===== config.mk =====
export PLATFORM = ihp-sg13g2
export DESIGN_NAME = pc_sequencer
export DESIGN_NICKNAME = d
export VERILOG_FILES = /design/src/rtl/pc_sequencer.sv
export SDC_FILE = /design/constraint.sdc
export NUM_CORES = 1
export LEC_CHECK = 0
export BUFFER_PORTS_ARGS = -buffer_cell sg13g2_buf_4
export CAP_MARGIN = 5
export CORE_MARGIN = 25
export CORE_UTILIZATION = 40
export CTS_CLUSTER_DIAMETER = 30
export CTS_CLUSTER_SIZE = 4
export DETAILED_ROUTE_END_ITERATION = 10
export GPL_TIMING_DRIVEN = 0
export PLACE_DENSITY = 0.65
export SYNTH_ARGS = -nofsm -noshare
export SYNTH_HDL_FRONTEND = slang
export SYNTH_SLANG_ARGS = --single-unit

===== constraint.sdc =====
create_clock -name clk -period 6.2 [get_ports clk]
set_clock_uncertainty 0.05 [all_clocks]
set_input_delay 1.24 -clock clk [delete_from_list [all_inputs] [get_ports clk]]
set_output_delay 1.24 -clock clk [all_outputs]
set_load 0.01 [all_outputs]

===== src/rtl/pc_sequencer.sv =====
// pc_sequencer: holds the architectural PC and sequences the next PC for
// SEQ, BRANCH (via the external branch comparison unit), JAL and JALR.
// Optional feature macro: MISALIGN_TRAP_EN. When defined, a misaligned target
// pulses `misaligned` and leaves the PC alone. When undefined, the low two
// target bits are forced to zero and the target commits normally.
module pc_sequencer #(
    parameter logic [31:0] RESET_VECTOR = 32'h0000_0000
) (
    input  logic        clk,
    input  logic        rst_n,
    input  logic        advance,
    input  logic [1:0]  kind,
    input  logic [31:0] imm,
    input  logic [31:0] rs1,
    output logic        br_start,
    input  logic        br_done,
    input  logic        br_jump,
    output logic        ready,
    output logic [31:0] pc,
    output logic [31:0] link,
    output logic        pc_valid,
    output logic        misaligned,
    output logic [31:0] instret
);

    typedef enum logic [1:0] {
        S_IDLE    = 2'd0,
        S_WAIT_BR = 2'd1,
        S_COMMIT  = 2'd2
    } state_t;

    localparam logic [1:0] KIND_SEQ    = 2'b00;
    localparam logic [1:0] KIND_BRANCH = 2'b01;
    localparam logic [1:0] KIND_JAL    = 2'b10;
    localparam logic [1:0] KIND_JALR   = 2'b11;

    state_t      r_state;
    state_t      w_stateNext;
    logic [31:0] r_pc;
    logic [31:0] r_link;
    logic [31:0] r_instret;
    logic [31:0] r_imm;
    logic [31:0] r_target;
    logic        r_brStart;
    logic        r_pcValid;
    logic        r_ready;
    logic [31:0] w_target;
    logic [31:0] w_targetFinal;
    logic        w_loadTarget;
    logic        w_accept;

    assign w_accept = (r_state == S_IDLE) && advance;

`ifdef MISALIGN_TRAP_EN
    logic r_misaligned;
    assign w_targetFinal = w_target;
`else
    assign w_targetFinal = w_target & 32'hFFFF_FFFC;
`endif

    // Next-state selection and target computation; r_brStart doubles as the first-WAIT_BR-cycle flag
    always_comb begin
        w_stateNext  = r_state;
        w_target     = r_target;
        w_loadTarget = 1'b0;
        case (r_state)
            S_IDLE: begin
                if (advance) begin
                    w_loadTarget = 1'b1;
                    case (kind)
                        KIND_SEQ:    w_target = r_pc + 32'd4;
                        KIND_JAL:    w_target = r_pc + imm;
                        KIND_JALR:   w_target = (rs1 + imm) & 32'hFFFF_FFFE;
                        default:     w_target = r_pc + 32'd4;
                    endcase
                    if (kind == KIND_BRANCH) begin
                        w_stateNext  = S_WAIT_BR;
                        w_loadTarget = 1'b0;
                    end else begin
                        w_stateNext = S_COMMIT;
                    end
                end
            end
            S_WAIT_BR: begin
                if (!r_brStart && br_done) begin
                    w_loadTarget = 1'b1;
                    w_target     = br_jump ? (r_pc + r_imm) : r_link;
                    w_stateNext  = S_COMMIT;
                end
            end
            S_COMMIT: begin
                w_stateNext = S_IDLE;
            end
            default: begin
                w_stateNext = S_IDLE;
            end
        endcase
    end

    // State register
    always_ff @(posedge clk) begin
        if (!rst_n) begin
            r_state <= S_IDLE;
        end else begin
            r_state <= w_stateNext;
        end
    end

    // Datapath and registered output pulses
    always_ff @(posedge clk) begin
        if (!rst_n) begin
            r_pc      <= RESET_VECTOR;
            r_link    <= 32'd0;
            r_instret <= 32'd0;
            r_imm     <= 32'd0;
            r_target  <= 32'd0;
            r_brStart <= 1'b0;
            r_pcValid <= 1'b0;
            r_ready   <= 1'b1;
        end else begin
            r_brStart <= w_accept && (kind == KIND_BRANCH);
            r_ready   <= (w_stateNext == S_IDLE);
            r_pcValid <= 1'b0;
            if (w_accept) begin
                r_link <= r_pc + 32'd4;
                r_imm  <= imm;
            end
            if (w_loadTarget) begin
                r_target <= w_targetFinal;
            end
            if (r_state == S_COMMIT) begin
`ifdef MISALIGN_TRAP_EN
                if (r_target[1:0] == 2'b00) begin
                    r_pc      <= r_target;
                    r_pcValid <= 1'b1;
                    r_instret <= r_instret + 32'd1;
                end
`else
                r_pc      <= r_target;
                r_pcValid <= 1'b1;
                r_instret <= r_instret + 32'd1;
`endif
            end
        end
    end

`ifdef MISALIGN_TRAP_EN
    // Trap pulse raised instead of pc_valid when the committed target is misaligned
    always_ff @(posedge clk) begin
        if (!rst_n) begin
            r_misaligned <= 1'b0;
        end else begin
            r_misaligned <= (r_state == S_COMMIT) && (r_target[1:0] != 2'b00);
        end
    end
    assign misaligned = r_misaligned;
`else
    assign misaligned = 1'b0;
`endif

    assign br_start = r_brStart;
    assign ready    = r_ready;
    assign pc       = r_pc;
    assign link     = r_link;
    assign pc_valid = r_pcValid;
    assign instret  = r_instret;

endmodule

-- Word level (Yosys, flattened, before mapping)
Index checks and enable logic that the tools add are counted.
- register bits: 161
- input bits: 71
- output and inout port bits: 100
- $add $sub $neg: 5
- eq/ne operators: 7
- multiplexer cells: 14
- reduce and logical (&&, ||, !) cells: 8
- operators by type and width (operator ; number):
    case mux 32 bit (2 select lines) ; 2
    adder 32 bit ; 3
    two-way mux 32 bit ; 3
    adder 32 x 1 -> 32 bit, second input constant ; 1
    adder 32 x 3 -> 32 bit, second input constant ; 1
    equality test 2 bit, second input constant ; 3
    two-way mux 2 bit ; 3
    equality test 2 x 1 -> 1 bit, second input constant ; 2
    zero test 2 bit ; 2
    two-way mux 1 bit ; 4
    inequality test 2 bit, second input constant ; 2
    case mux 2 bit (2 select lines) ; 1
    AND reduction 4 bit ; 1
    logical AND 1 bit ; 3
    case mux 1 bit (2 select lines) ; 1
    nonzero test 2 bit ; 1
    zero test 1 bit ; 1

-- Logic depth before layout (Yosys ltp)
Gate-level depths: netlist (run 1).
- word-level depth: 5
- gate-level depth with buffers: 20

-- Least setup slack after synthesis (run 1)
No wires, ideal clock.
- path type: input port to flip-flop
- start point: input port imm[8]
- end point: register r_target[30]
- setup time: 0.127 ns
- arrival: 3.070 ns
- setup slack: 2.953 ns
- stages: 17
- path through: buf_1 > or2_1 > a221oi_1 > o21ai_1 > nand2b_1 > buf_1 > o21ai_1 > nand3_1 > buf_1 > a221oi_1 > nor4_1 > a221oi_1 > buf_2 > a21oi_1 > mux2_1 > nand4_1 > o21ai_1
- cells in the longest elaborated chain, start to end: 4
- elaborated cells on any way between the ends: 5
- classes of those cells: 2 x add/sub; 3 x mux
- RTL lines (what ; RTL line ; source):
    start, declared ; 13 ; input logic [31:0] imm,
    adder 32 bit, on equally long branches ; 72, 73 ;
    case mux 32 bit (2 select lines) * ; 70 ; case (kind)
    two-way mux 32 bit * ; 68 ; if (advance) begin
    case mux 32 bit (2 select lines) * ; 66 ; case (r_state)
    end signal, assigned ; 129 ; r_target <= w_targetFinal;
    end, declared ; 43 ; logic [31:0] r_target;
Every way passes the cells marked *; elsewhere a longest branch is shown, timed or not. The select of a mux whose other input is x is not followed.
A chain may end at the register's enable or synchronous reset.

-- Worst setup path after layout (run 1)
- start point: input port imm[2]
- end point: register r_target[30]
Same word-level chain as after synthesis.

==> results of run 1 <==
-- logic make-up after synthesis --
logic type                Yosys count
DFF                               157
other                               2
muxes                              17
buffers and inverters             306
and+or+nand+nor                   801
xor gates and xnor gates          194
AOI/OAI and AO/OA                 448
-- Yosys cell counts --
cell type    n
nor4_2       4
tiehi        1
and4_1      14
nor4_1       8
and2_1      47
xor2_1      62
a21oi_1    192
or2_1       40
or4_1        8
inv_1       59
or3_1       13
a221oi_1    32
nand3b_1    11
a22oi_1     37
nand3_1     52
nor3_1      55
nand4_1     12
nor2b_2      1
and3_2       1
o21ai_1    162
buf_4        4
xnor2_1    132
nor2_1     228
tielo        1
mux2_1      17
nor2b_1     17
a21o_1      25
buf_2       24
buf_8        2
and3_1      13
dfrbpq_1   157
nand2b_1    43
nand2_1    234
buf_1      217
-- stage by stage --
step / cell area, um2 / std cells / hold slack [ps] / utilization
CTS: 29500 / 2371 / 245 / 0.497
floorplan: 25400 / 2085 / 221 / -
global route: 29500 / 2371 / 256 / 0.497
finish: 29500 / 2371 / 249 / 0.497
global placement: 27200 / 2211 / 233 / 0.459
detailed placement: 28000 / 2319 / 237 / 0.472
-- worst max path at each step --
stage	endpoint	slack, ps	start	cells after the start
final	r_target[30]	2350	imm[2]	18
after global routing	r_target[30]	2040	imm[2]	18
after CTS	r_target[30]	2350	imm[2]	18
after detailed placement	r_target[30]	1940	imm[2]	18
after global placement	r_target[30]	2120	imm[8]	17
after floorplan	r_target[30]	2950	imm[8]	17
-- critical path: stages --
cell and delay, ps:
buf_2 80, buf_1 190, nor2_1 90, or3_1 80
buf_1 90, a21o_1 120, a21oi_1 240, o21ai_1 300
nand3_1 120, buf_1 120, a221oi_1 190, nor4_1 120
a221oi_1 400, buf_2 200, a21oi_1 110, mux2_1 160
nand4_1 120, o21ai_1 80
-- layer usage --
| layer | wire length, um | share of wire | global-route usage |
|---|---|---|---|
| Metal2 | 34300 | 0.45 | 0.257 |
| Metal3 | 34900 | 0.46 | 0.184 |
| Metal4 | 6650 | 0.087 | 0.0122 |
| Metal5 | 402 | 0.0053 | 0.000814 |
-- final cells by class --
type | count | share of cell area
Buffer | 247 | 0.0643
Clock buffer | 49 | 0.0510
Clock inverter | 3 | 0.000553
Inverter | 59 | 0.0109
Multi-Input combinational cell | 1460 | 0.484
Sequential cell | 157 | 0.261
Tie cell | 162 | 0.0398
Timing Repair Buffer | 234 | 0.0885
-- sequential cells by signal (all words and copies together) (netlist names) --
register / cells
pc_valid: 1
r_imm: 30
r_state: 2
r_target: 30
br_start: 1
ready: 1
link: 30
pc: 30
instret: 32
-- power by group through the flow --
stage / sequential (mW) / clock [mW] / combinational, mW
5_1_grt: 1.45 / 1.20 / 0.501
2_1_floorplan: 1.46 / 0 / 0.274
3_5_place_dp: 1.46 / 0 / 0.449
4_1_cts: 1.45 / 1.15 / 0.452
3_3_place_gp: 1.46 / 0 / 0.418
6_report: 1.45 / 1.14 / 0.460
-- layout by cell type (no fill, tap or decap), types with 130 or more instances in the layout --
master	n
xnor2_1	132
tiehi	157
nand2_1	234
a21oi_1	192
o21ai_1	162
dfrbpq_1	157
buf_4	130
buf_1	325
nor2_1	228
==> impl_summary.log, run 1 <==
[metrics] outcome: finished, violations left
[metrics] violated checks: max-fanout violations
[metrics] portion of netlist area occupied by mux cells: 0.0127
[metrics] Switching Share: 0.225
[metrics] combined area of the multi-input logic cells: about 14,000 um2
[metrics] clock latency at the later pin of the worst-skew pair: 380 ps
[metrics] required arrival time at the worst endpoint: about 6400 ps
[metrics] overall via count from detail_route: around 15,000
[metrics] die boundary width: roughly 300 um
[metrics] number of cells produced by synthesis: 1,925
[metrics] number of remaining DRC errors: 0
[metrics] start point of the worst min-delay path: r_target[23]
[metrics] final setup violation count: 0
[metrics] global placement routability congestion: 0.524
[metrics] Mean Syn Cell Area: 12.6 um2
[metrics] H-tree depth: 5
[metrics] Reg clk slew, reported paths: ~30 ps
[metrics] largest net degree at the start of global routing: 17
[metrics] synthesized flop and latch total: about 160
[metrics] simple-gate share of the synthesized area: 0.280
[metrics] part of the total power dissipated in combinational logic: 0.151
[metrics] Hold Buf Count CTS: 0
[metrics] Worst Reg2Reg Path Length in Cells: 18
[metrics] Max-Slew Margin vs Limit: 0.728
[metrics] core outline area: a little under 60,000 um2
[metrics] internal portion of total power: between 2 and 2.5 mW
[metrics] number of distinct library cells after synthesis: 34
[metrics] switching power: a little under 0.7 mW
[metrics] initial antenna violation count: 0
[metrics] Tcrit/Tclk final: 0.621
[metrics] Worst Hold Class: reg2reg
[metrics] Post-CTS Setup Bufs: 0
[metrics] Total Power Consumption: 3.05 mW
[metrics] starting utilization of the core area: 0.408
[metrics] num tapcells: 0
[metrics] category of the critical setup timing path: in2reg
[metrics] minimum clock period after layout: 3850 ps
[metrics] Slew Viols, Final: 0
[metrics] post-placement worst setup slack: between 1500 and 2000 ps
[metrics] cell types occupying the most area after synthesis: dfrbpq_1, xnor2_1, a21oi_1, nand2_1, nor2_1
[metrics] number of routed nets with antenna violations: 0
[metrics] setup repair after global routing missed its margin: false
[metrics] sum of overflow across all layers after global routing: 0
[metrics] worst IR drop on VDD: about 0.0023 V
[metrics] diode count: 0
[metrics] data arrival time of the critical path: around 4000 ps
[metrics] cell area after technology mapping: about 24,000 um2
[metrics] Final WS setup: between 2000 and 2500 ps
[metrics] XOR/XNOR share of the synthesized area: 0.116
[metrics] global-route wire length before repair: around 110,000 um
[metrics] number of instances on the worst hold path: 2
[metrics] portion of total power attributed to sequential cells: 0.475
[metrics] peak clock frequency supported by timing: approximately 0.26 GHz
[metrics] compound-cell area share of the yosys netlist: 0.181
[metrics] area share of the largest cell type after synthesis: 0.318
[metrics] actual transition at the worst max-transition pin: around 680 ps
[metrics] area of the die: around 88,000 um2
[metrics] number of vias per cell: 6.24
[metrics] Max FO, Critical Path: 8
[metrics] Layout fillers: around 3,600
[metrics] launch instance of the worst register-to-register path: pc[5]
[metrics] proportion of layout cells with a drive suffix above 1: 0.0890
[metrics] TNS Setup: 0 ps
[metrics] total number of clock tree sinks: between 150 and 200
[metrics] Final HPWL DP: roughly 63,000 um
[metrics] count of TritonRoute iterations in the first routing pass: 5
[metrics] CTS root buffer: buf_8
[metrics] static leakage power: roughly 2000 nW
[metrics] startpoint type of the worst setup path: primary input
[metrics] Storage cell area: a little under 8000 um2
[metrics] cts bufs inserted: between 40 and 50
[metrics] leading area contributor after synthesis: dfrbpq_1
[metrics] worst-case hold path end point: pc[23]
[metrics] Layout Area Growth over Synthesis: 21.9%
[metrics] max-cap violation count: 0
[metrics] endpoint of the most critical register-to-register path: r_target[31]
[metrics] worst reg-to-reg setup slack: about 3100 ps
[metrics] CTS tree: built
[metrics] Initial DRC Count: approximately 1,200
[metrics] Detailed Route WL: 76,300 um
[metrics] IO Pins: between 150 and 200
[metrics] CTS Buffer Depth: 3
[metrics] synth warn: 1
[metrics] crit path capture type: flip-flop
[metrics] total routing usage reported by global routing: 0.112
[metrics] main combinational cell family by area after synthesis: simple AND/OR/NAND/NOR gates
[metrics] IO Port Bufs: approximately 130
[metrics] power density cells: between 100 and 150 nW/um2
[metrics] final-report hold violation count: 0
[metrics] CTS-repair resized insts: 0
[metrics] number of max-fanout violations in the final report: 1
[metrics] floorplan row count: 64
[metrics] Final Net Count: 2,441
[metrics] Wirelength per Cell: between 30 and 40 um
[metrics] share of power burned in the clock network: 0.375
[metrics] height of the die: 296 um
[metrics] post-synthesis sequential area ratio: 0.318
[metrics] number of global-route vias before repair: roughly 14,000
Note: power is estimated with default switching activity, not from simulation.
==> run 2: changes to the inputs <==
--- a/config.mk
+++ b/config.mk
@@ -5,6 +5,7 @@
 export SDC_FILE = /design/constraint.sdc
 export NUM_CORES = 1
 export LEC_CHECK = 0
+export ABC_AREA = 1
 export BUFFER_PORTS_ARGS = -buffer_cell sg13g2_buf_4
 export CAP_MARGIN = 5
 export CORE_MARGIN = 25
@@ -13,7 +14,7 @@
 export CTS_CLUSTER_SIZE = 4
 export DETAILED_ROUTE_END_ITERATION = 10
 export GPL_TIMING_DRIVEN = 0
-export PLACE_DENSITY = 0.65
+export PLACE_DENSITY = 0.66
 export SYNTH_ARGS = -nofsm -noshare
 export SYNTH_HDL_FRONTEND = slang
 export SYNTH_SLANG_ARGS = --single-unit
==> constraint.sdc (replaced) <==
create_clock -name clk -period 3.9 [get_ports clk]
set_clock_uncertainty 0.05 [all_clocks]
set_input_delay 0.78 -clock clk [delete_from_list [all_inputs] [get_ports clk]]
set_output_delay 0.78 -clock clk [all_outputs]
set_load 0.01 [all_outputs]
==> impl_summary.log, run 2 <==
[metrics] outcome: finished, violations left
[metrics] violated checks: max-fanout violations
[metrics] area share of the largest cell type after synthesis: 0.344
[metrics] part of the total power dissipated in combinational logic: 0.168
[metrics] number of cells produced by synthesis: between 1,500 and 2,000
[metrics] die boundary width: roughly 290 um
[metrics] number of global-route vias before repair: roughly 13,000
[metrics] internal portion of total power: slightly below 4 mW
[metrics] number of distinct library cells after synthesis: 35
[metrics] num tapcells: 0
[metrics] worst IR drop on VDD: approximately 0.013 V
[metrics] total routed wire length on the Metal2 layer: slightly above 30,000 um
[metrics] max-cap violation count: 0
[metrics] CTS root buffer: buf_8
[metrics] diode count: 0
[metrics] synthesized flop and latch total: approximately 160
[metrics] peak clock frequency supported by timing: 0.261 GHz
[metrics] data arrival time of the critical path: ~4000 ps
[metrics] prevailing post-synth register cell: dfrbpq_1
[metrics] core outline area: about 55,000 um2
[metrics] Layout Area Growth over Synthesis: 26.3%
[metrics] cell types occupying the most area after synthesis: dfrbpq_1, nand2_1, a21oi_1, inv_1, o21ai_1
[metrics] top cells by instance count after synthesis: nand2_1, inv_1, a21oi_1
[metrics] Final HPWL DP: between 50,000 and 60,000 um
[metrics] initial antenna violation count: 0
[metrics] crit path from: rs1[0]
[metrics] CTS Buffer Depth: 3
[metrics] most prevalent standard cell on the critical path: nand2_2
[metrics] startpoint type of the worst setup path: primary input
[metrics] Final Net Count: about 2,400
[metrics] cell area after technology mapping: 22,400 um2
[metrics] Slew Viols, Final: 0
[metrics] sum of overflow across all layers after global routing: 0
[metrics] leading area contributor after synthesis: dfrbpq_1
[metrics] number of max-fanout violations in the final report: 1
[metrics] number of vias per cell: about 5.6
[metrics] crit path capture type: flip-flop
[metrics] height of the die: around 290 um
[metrics] Switching Share: 0.229
[metrics] synth warn: 1
[metrics] H-tree depth: 5
[metrics] Mean Syn Cell Area: 11.9 um2
[metrics] global placement routability congestion: 0.528
[metrics] starting utilization of the core area: 0.405
[metrics] required arrival time at the worst endpoint: 4100 ps
[metrics] cts bufs inserted: between 40 and 50
[metrics] Max-Slew Margin vs Limit: 0.853
[metrics] Max FO, Critical Path: 2
[metrics] flip-flop count of the largest register, all copies and words added: 32
[metrics] actual transition at the worst max-transition pin: about 370 ps
[metrics] launch instance of the worst register-to-register path: pc[3]
[metrics] number of remaining DRC errors: 0
[metrics] buffer and inverter count on the worst path: 1
[metrics] Worst Reg2Reg Path Length in Cells: 51
[metrics] power density cells: between 150 and 200 nW/um2
[metrics] maximum cell stage delay along the critical path: between 150 and 200 ps
[metrics] Wirelength per Cell: roughly 27 um
[metrics] post-placement worst setup slack: -313 ps
[metrics] count of TritonRoute iterations in the first routing pass: 5
[metrics] IO Port Bufs: 150
[metrics] portion of total power attributed to sequential cells: 0.470
[metrics] number of routed nets with antenna violations: 0
[metrics] cell class contributing the biggest share of worst-path delay: simple AND/OR/NAND/NOR gates
[metrics] Metal3 wire length: 28,600 um
[metrics] slowest CP cell: nand3_1
[metrics] Worst Hold Class: reg2reg
[metrics] category of the critical setup timing path: in2reg
[metrics] CTS tree: built
[metrics] final setup violation count: 0
[metrics] total routing usage reported by global routing: 0.100
[metrics] static leakage power: roughly 1800 nW
[metrics] IO Pins: 171
[metrics] largest net degree at the start of global routing: 17
[metrics] proportion of layout cells with a drive suffix above 1: 0.163
[metrics] worst setup path endpoint: r_target[31]
[metrics] number of instances on the worst hold path: 2
[metrics] Reg clk slew, reported paths: roughly 30 ps
[metrics] most frequent cell after synthesis: nand2_1
[metrics] total number of clock tree sinks: 157
[metrics] final-report hold violation count: 0
[metrics] endpoint of the most critical register-to-register path: r_target[31]
[metrics] worst hold-check slack: about 240 ps
[metrics] area of the die: 82,100 um2
[metrics] Tcrit/Tclk final: 0.984
[metrics] global-route wire length before repair: 92,300 um
[metrics] Hold Buf Count CTS: 0
[metrics] length of routed Metal4 wiring: slightly below 4000 um
[metrics] Final WS setup: approximately 63 ps
[metrics] switching power: about 1.1 mW
[metrics] setup repair after global routing missed its margin: true
[metrics] share of power burned in the clock network: 0.362
[metrics] Detailed Route WL: roughly 64,000 um
[metrics] commonest cells after routing, fill and taps aside: nand2_1, inv_1, a21oi_1
[metrics] overall via count from detail_route: 13,300
[metrics] post-synthesis sequential area ratio: 0.344
[metrics] worst reg-to-reg setup slack: ~250 ps
[metrics] minimum clock period after layout: 3840 ps
[metrics] clock latency at the later pin of the worst-skew pair: around 370 ps
[metrics] stages on the worst setup path: 39
[metrics] floorplan row count: 62
[metrics] Layout fillers: about 3,400
[metrics] most common cell after layout, fill and taps aside: nand2_1
[metrics] Initial DRC Count: about 900
==> run 2: power by group through the flow <==
stage | sequential (mW) | combinational (mW) | clock (mW)
2_1_floorplan | 2.36 | 0.497 | 0
3_3_place_gp | 2.37 | 0.763 | 0
3_5_place_dp | 2.37 | 0.799 | 0
4_1_cts | 2.35 | 0.803 | 1.82
5_1_grt | 2.36 | 0.934 | 1.89
6_report | 2.35 | 0.843 | 1.81
==> run 2: worst min-delay path by stage <==
stage | from | endpoint | slack [ps]
final | r_target[6] | pc[6] | 240
after floorplan | r_target[31] | pc[31] | 220
after global routing | r_target[6] | pc[6] | 260
after detailed placement | r_target[6] | pc[6] | 230
after global placement | r_target[31] | pc[31] | 220
after CTS | r_target[6] | pc[6] | 240
==> run 2: layout make-up <==
cell class / count / area, um2 / area share
Multi-Input combinational cell: 1287 / 11600 / 0.410
Sequential cell: 157 / 7690 / 0.272
Timing Repair Buffer: 268 / 3090 / 0.109
Inverter: 323 / 1830 / 0.0649
Clock buffer: 49 / 1500 / 0.0532
Buffer: 114 / 1360 / 0.0480
Tie cell: 162 / 1180 / 0.0416
Clock inverter: 3 / 16.3 / 0.000578
==> run 2: worst min-delay path: cells and delay by family (launching register included) <==
family / cells / cell delay, ps
flops: 1 / 160
buf+inv: 1 / 40
compound gates: 1 / 50
==> run 2: cell families after synthesis <==
group                     after synthesis  share of synthesized area
and+or+nand+nor                       852                      0.316
buffers and inverters                 438                      0.143
AOI/OAI and AO/OA                     383                      0.163
DFF                                   157                      0.344
xor gates and xnor gates               52                     0.0337
other                                   2                   0.000649
==> run 2: routing by layer <==
layer | global-route usage | share of wire
Metal2 | 0.238 | 0.49
Metal3 | 0.166 | 0.45
Metal4 | 0.00367 | 0.062
Metal5 | 0 | 0.0017
==> run 2: timing repair <==
| action | 4_1_cts | 5_1_grt |
|---|---|---|
| setup endpoints to repair | 0 | 7 |
| gates resized for setup | 0 | 37 |
| setup buffers | 0 | 54 |
==> run 2: through the flow <==
stage / cells / power, mW / instance area, um2 / utilization / TNS [ps]
after floorplan: 2044 / 2.86 / 23500 / - / 0
after global placement: 2194 / 3.13 / 25700 / 0.466 / -812
after detailed placement: 2258 / 3.17 / 26200 / 0.474 / -1270
after CTS: 2310 / 4.97 / 27700 / 0.502 / 0
after global routing: 2363 / 5.18 / 28300 / 0.512 / -1090
final: 2363 / 5.01 / 28300 / 0.512 / 0
==> run 3: changes to the inputs <==
--- a/config.mk
+++ b/config.mk
@@ -10,6 +10,7 @@
 export CAP_MARGIN = 5
 export CORE_MARGIN = 25
 export CORE_UTILIZATION = 40
+export CTS_BUF_LIST = sg13g2_buf_4
 export CTS_CLUSTER_DIAMETER = 30
 export CTS_CLUSTER_SIZE = 4
 export DETAILED_ROUTE_END_ITERATION = 10
==> constraint.sdc (replaced) <==
create_clock -name clk -period 4.95 [get_ports clk]
set_clock_uncertainty 0.05 [all_clocks]
set_input_delay 0.99 -clock clk [delete_from_list [all_inputs] [get_ports clk]]
set_output_delay 0.99 -clock clk [all_outputs]
set_load 0.01 [all_outputs]
==> impl_summary.log, run 3 (same netlist as run 2, synthesis figures left out) <==
[metrics] switching power: between 0.7 and 0.8 mW
[metrics] category of the critical setup timing path: in2reg
[metrics] internal portion of total power: 2.42 mW
[metrics] Layout fillers: between 3,000 and 4,000
[metrics] total routing usage reported by global routing: 0.0998
[metrics] IO Port Bufs: 150
[metrics] Total Power Consumption: roughly 3.2 mW
[metrics] num tapcells: 0
[metrics] max-cap violation count: 0
[metrics] Worst Hold Class: reg2reg
[metrics] clock latency at the later pin of the worst-skew pair: roughly 400 ps
[metrics] Detailed Route WL: between 60,000 and 70,000 um
[metrics] final setup violation count: 0
[metrics] initial antenna violation count: 0
[metrics] Reg clk slew, reported paths: 40 ps
[metrics] most common cell after layout, fill and taps aside: nand2_1
[metrics] crit path capture type: flip-flop
[metrics] Cell Count Post-Placement: about 2,300
[metrics] part of the total power dissipated in combinational logic: 0.199
[metrics] number of max-fanout violations in the final report: 1
[metrics] data arrival time of the critical path: approximately 4300 ps
[metrics] setup repair after global routing missed its margin: false
[metrics] maximum cell stage delay along the critical path: 160 ps
[metrics] slowest CP cell: nand3_1
[metrics] height of the die: ~290 um
[metrics] worst hold-check slack: approximately 240 ps
[metrics] Hold Buf Count CTS: 0
[metrics] proportion of layout cells with a drive suffix above 1: 0.153
[metrics] share of power burned in the clock network: 0.227
[metrics] die boundary width: around 290 um
[metrics] number of remaining DRC errors: 0
[metrics] sum of overflow across all layers after global routing: 0
[metrics] IO Pins: about 170
[metrics] Max-Slew Margin vs Limit: 0.861
[metrics] Slew Viols, Final: 0
[metrics] flip-flop count of the largest register, all copies and words added: 32
[metrics] area of the die: about 82,000 um2
[metrics] CTS Buffer Depth: 3
[metrics] static leakage power: between 1500 and 2000 nW
[metrics] overall via count from detail_route: roughly 13,000
[metrics] Final Net Count: 2,380
[metrics] Wirelength per Cell: 27.1 um
[metrics] peak clock frequency supported by timing: roughly 0.25 GHz
[metrics] cts bufs inserted: 49
[metrics] Finished Layout Cells: approximately 2,300
[metrics] portion of total power attributed to sequential cells: 0.574
[metrics] total routed wire length on the Metal2 layer: around 30,000 um
[metrics] most prevalent standard cell on the critical path: nand2_1
[metrics] Max FO, Critical Path: 3
[metrics] length of routed Metal4 wiring: between 3000 and 4000 um
[metrics] H-tree depth: 5
[metrics] floorplan row count: between 60 and 70
[metrics] starting utilization of the core area: 0.405
[metrics] Initial DRC Count: between 700 and 800
[metrics] core outline area: 55,200 um2
[metrics] required arrival time at the worst endpoint: between 5000 and 6000 ps
[metrics] start point of the worst min-delay path: r_target[6]
[metrics] launch instance of the worst register-to-register path: pc[3]
[metrics] global-route wire length before repair: between 90,000 and 100,000 um
[metrics] number of global-route vias before repair: roughly 13,000
[metrics] worst reg-to-reg setup slack: between 1000 and 1500 ps
[metrics] global placement routability congestion: roughly 0.53
[metrics] CTS-repair resized insts: 0
[metrics] power density cells: around 120 nW/um2
[metrics] TNS Setup: 0 ps
[metrics] count of TritonRoute iterations in the first routing pass: 5
[metrics] Switching Share: 0.245
[metrics] Metal3 wire length: 28,500 um
[metrics] Tcrit/Tclk final: 0.815
[metrics] Layout Area Growth over Synthesis: 20.2%
[metrics] number of vias per cell: roughly 5.6
[metrics] total number of clock tree sinks: 157
[metrics] minimum clock period after layout: 4030 ps
[metrics] crit path from: rs1[3]
[metrics] number of routed nets with antenna violations: 0
[metrics] CTS tree: built
[metrics] Post-CTS Setup Bufs: 0
[metrics] actual transition at the worst max-transition pin: ~350 ps
[metrics] violated checks: max-fanout violations
[metrics] CTS root buffer: buf_4
[metrics] final-report hold violation count: 0
[metrics] worst IR drop on VDD: 0.00389 V
[metrics] outcome: finished, violations left
[metrics] largest net degree at the start of global routing: 17
[metrics] diode count: 0
[metrics] Final HPWL DP: 52,600 um
[metrics] startpoint type of the worst setup path: primary input
[metrics] commonest cells after routing, fill and taps aside: nand2_1, inv_1, buf_4
run 3: changes by cell type in the layout (fill, tap and decap cells not counted), sizes merged:
cell | previous run | this run
buf | 431 | 378
run 3: final timing paths:
check | to | cells past startpoint
max | r_target[31] | 39
min | pc[6] | 2
max reg2reg | r_target[31] | 51
min reg2reg | pc[6] | 2
run 3: power groups by stage:
stage	Clock [mW]	Combinational [mW]	Sequential [mW]
floorplan	0	0.392	1.86
global placement	0	0.601	1.86
detailed placement	0	0.630	1.87
CTS	0.726	0.633	1.84
global route	0.782	0.709	1.85
finish	0.729	0.639	1.85
run 3: layer usage:
| metal | share of wire | up-vias | track usage |
|---|---|---|---|
| Metal3 | 0.45 | 391 | 0.165 |
| Metal2 | 0.49 | 5878 | 0.236 |
| Metal4 | 0.054 | 4 | 0.00541 |
| Metal5 | 0.00070 | - | 0 |
| Metal1 | - | 6734 | - |
run 3: critical path: cells and delay by family:
| kind | cells | cell delay, ps |
|---|---|---|
| AOI/OAI and AO/OA | 1 | 70 |
| buffers and inverters | 2 | 150 |
| and+or+nand+nor | 36 | 3070 |
run 3: cell type report:
| cell class | count | area (um2) | share of cell area |
|---|---|---|---|
| Sequential cell | 157 | 7690 | 0.286 |
| Clock buffer | 49 | 711 | 0.0264 |
| Inverter | 323 | 1830 | 0.0682 |
| Clock inverter | 3 | 16.3 | 0.000607 |
| Multi-Input combinational cell | 1287 | 11500 | 0.426 |
| Buffer | 115 | 1370 | 0.0508 |
| Tie cell | 162 | 1180 | 0.0437 |
| Timing Repair Buffer | 214 | 2640 | 0.0982 |
run 3: metrics by stage:
stage           util  instance area (um2)  setup slack [ps]
3_5_place_dp   0.474                26200               527
3_3_place_gp   0.466                25700               599
5_1_grt        0.487                26900               411
6_report       0.487                26900               918
4_1_cts        0.487                26900               938
2_1_floorplan      -                23500              1390
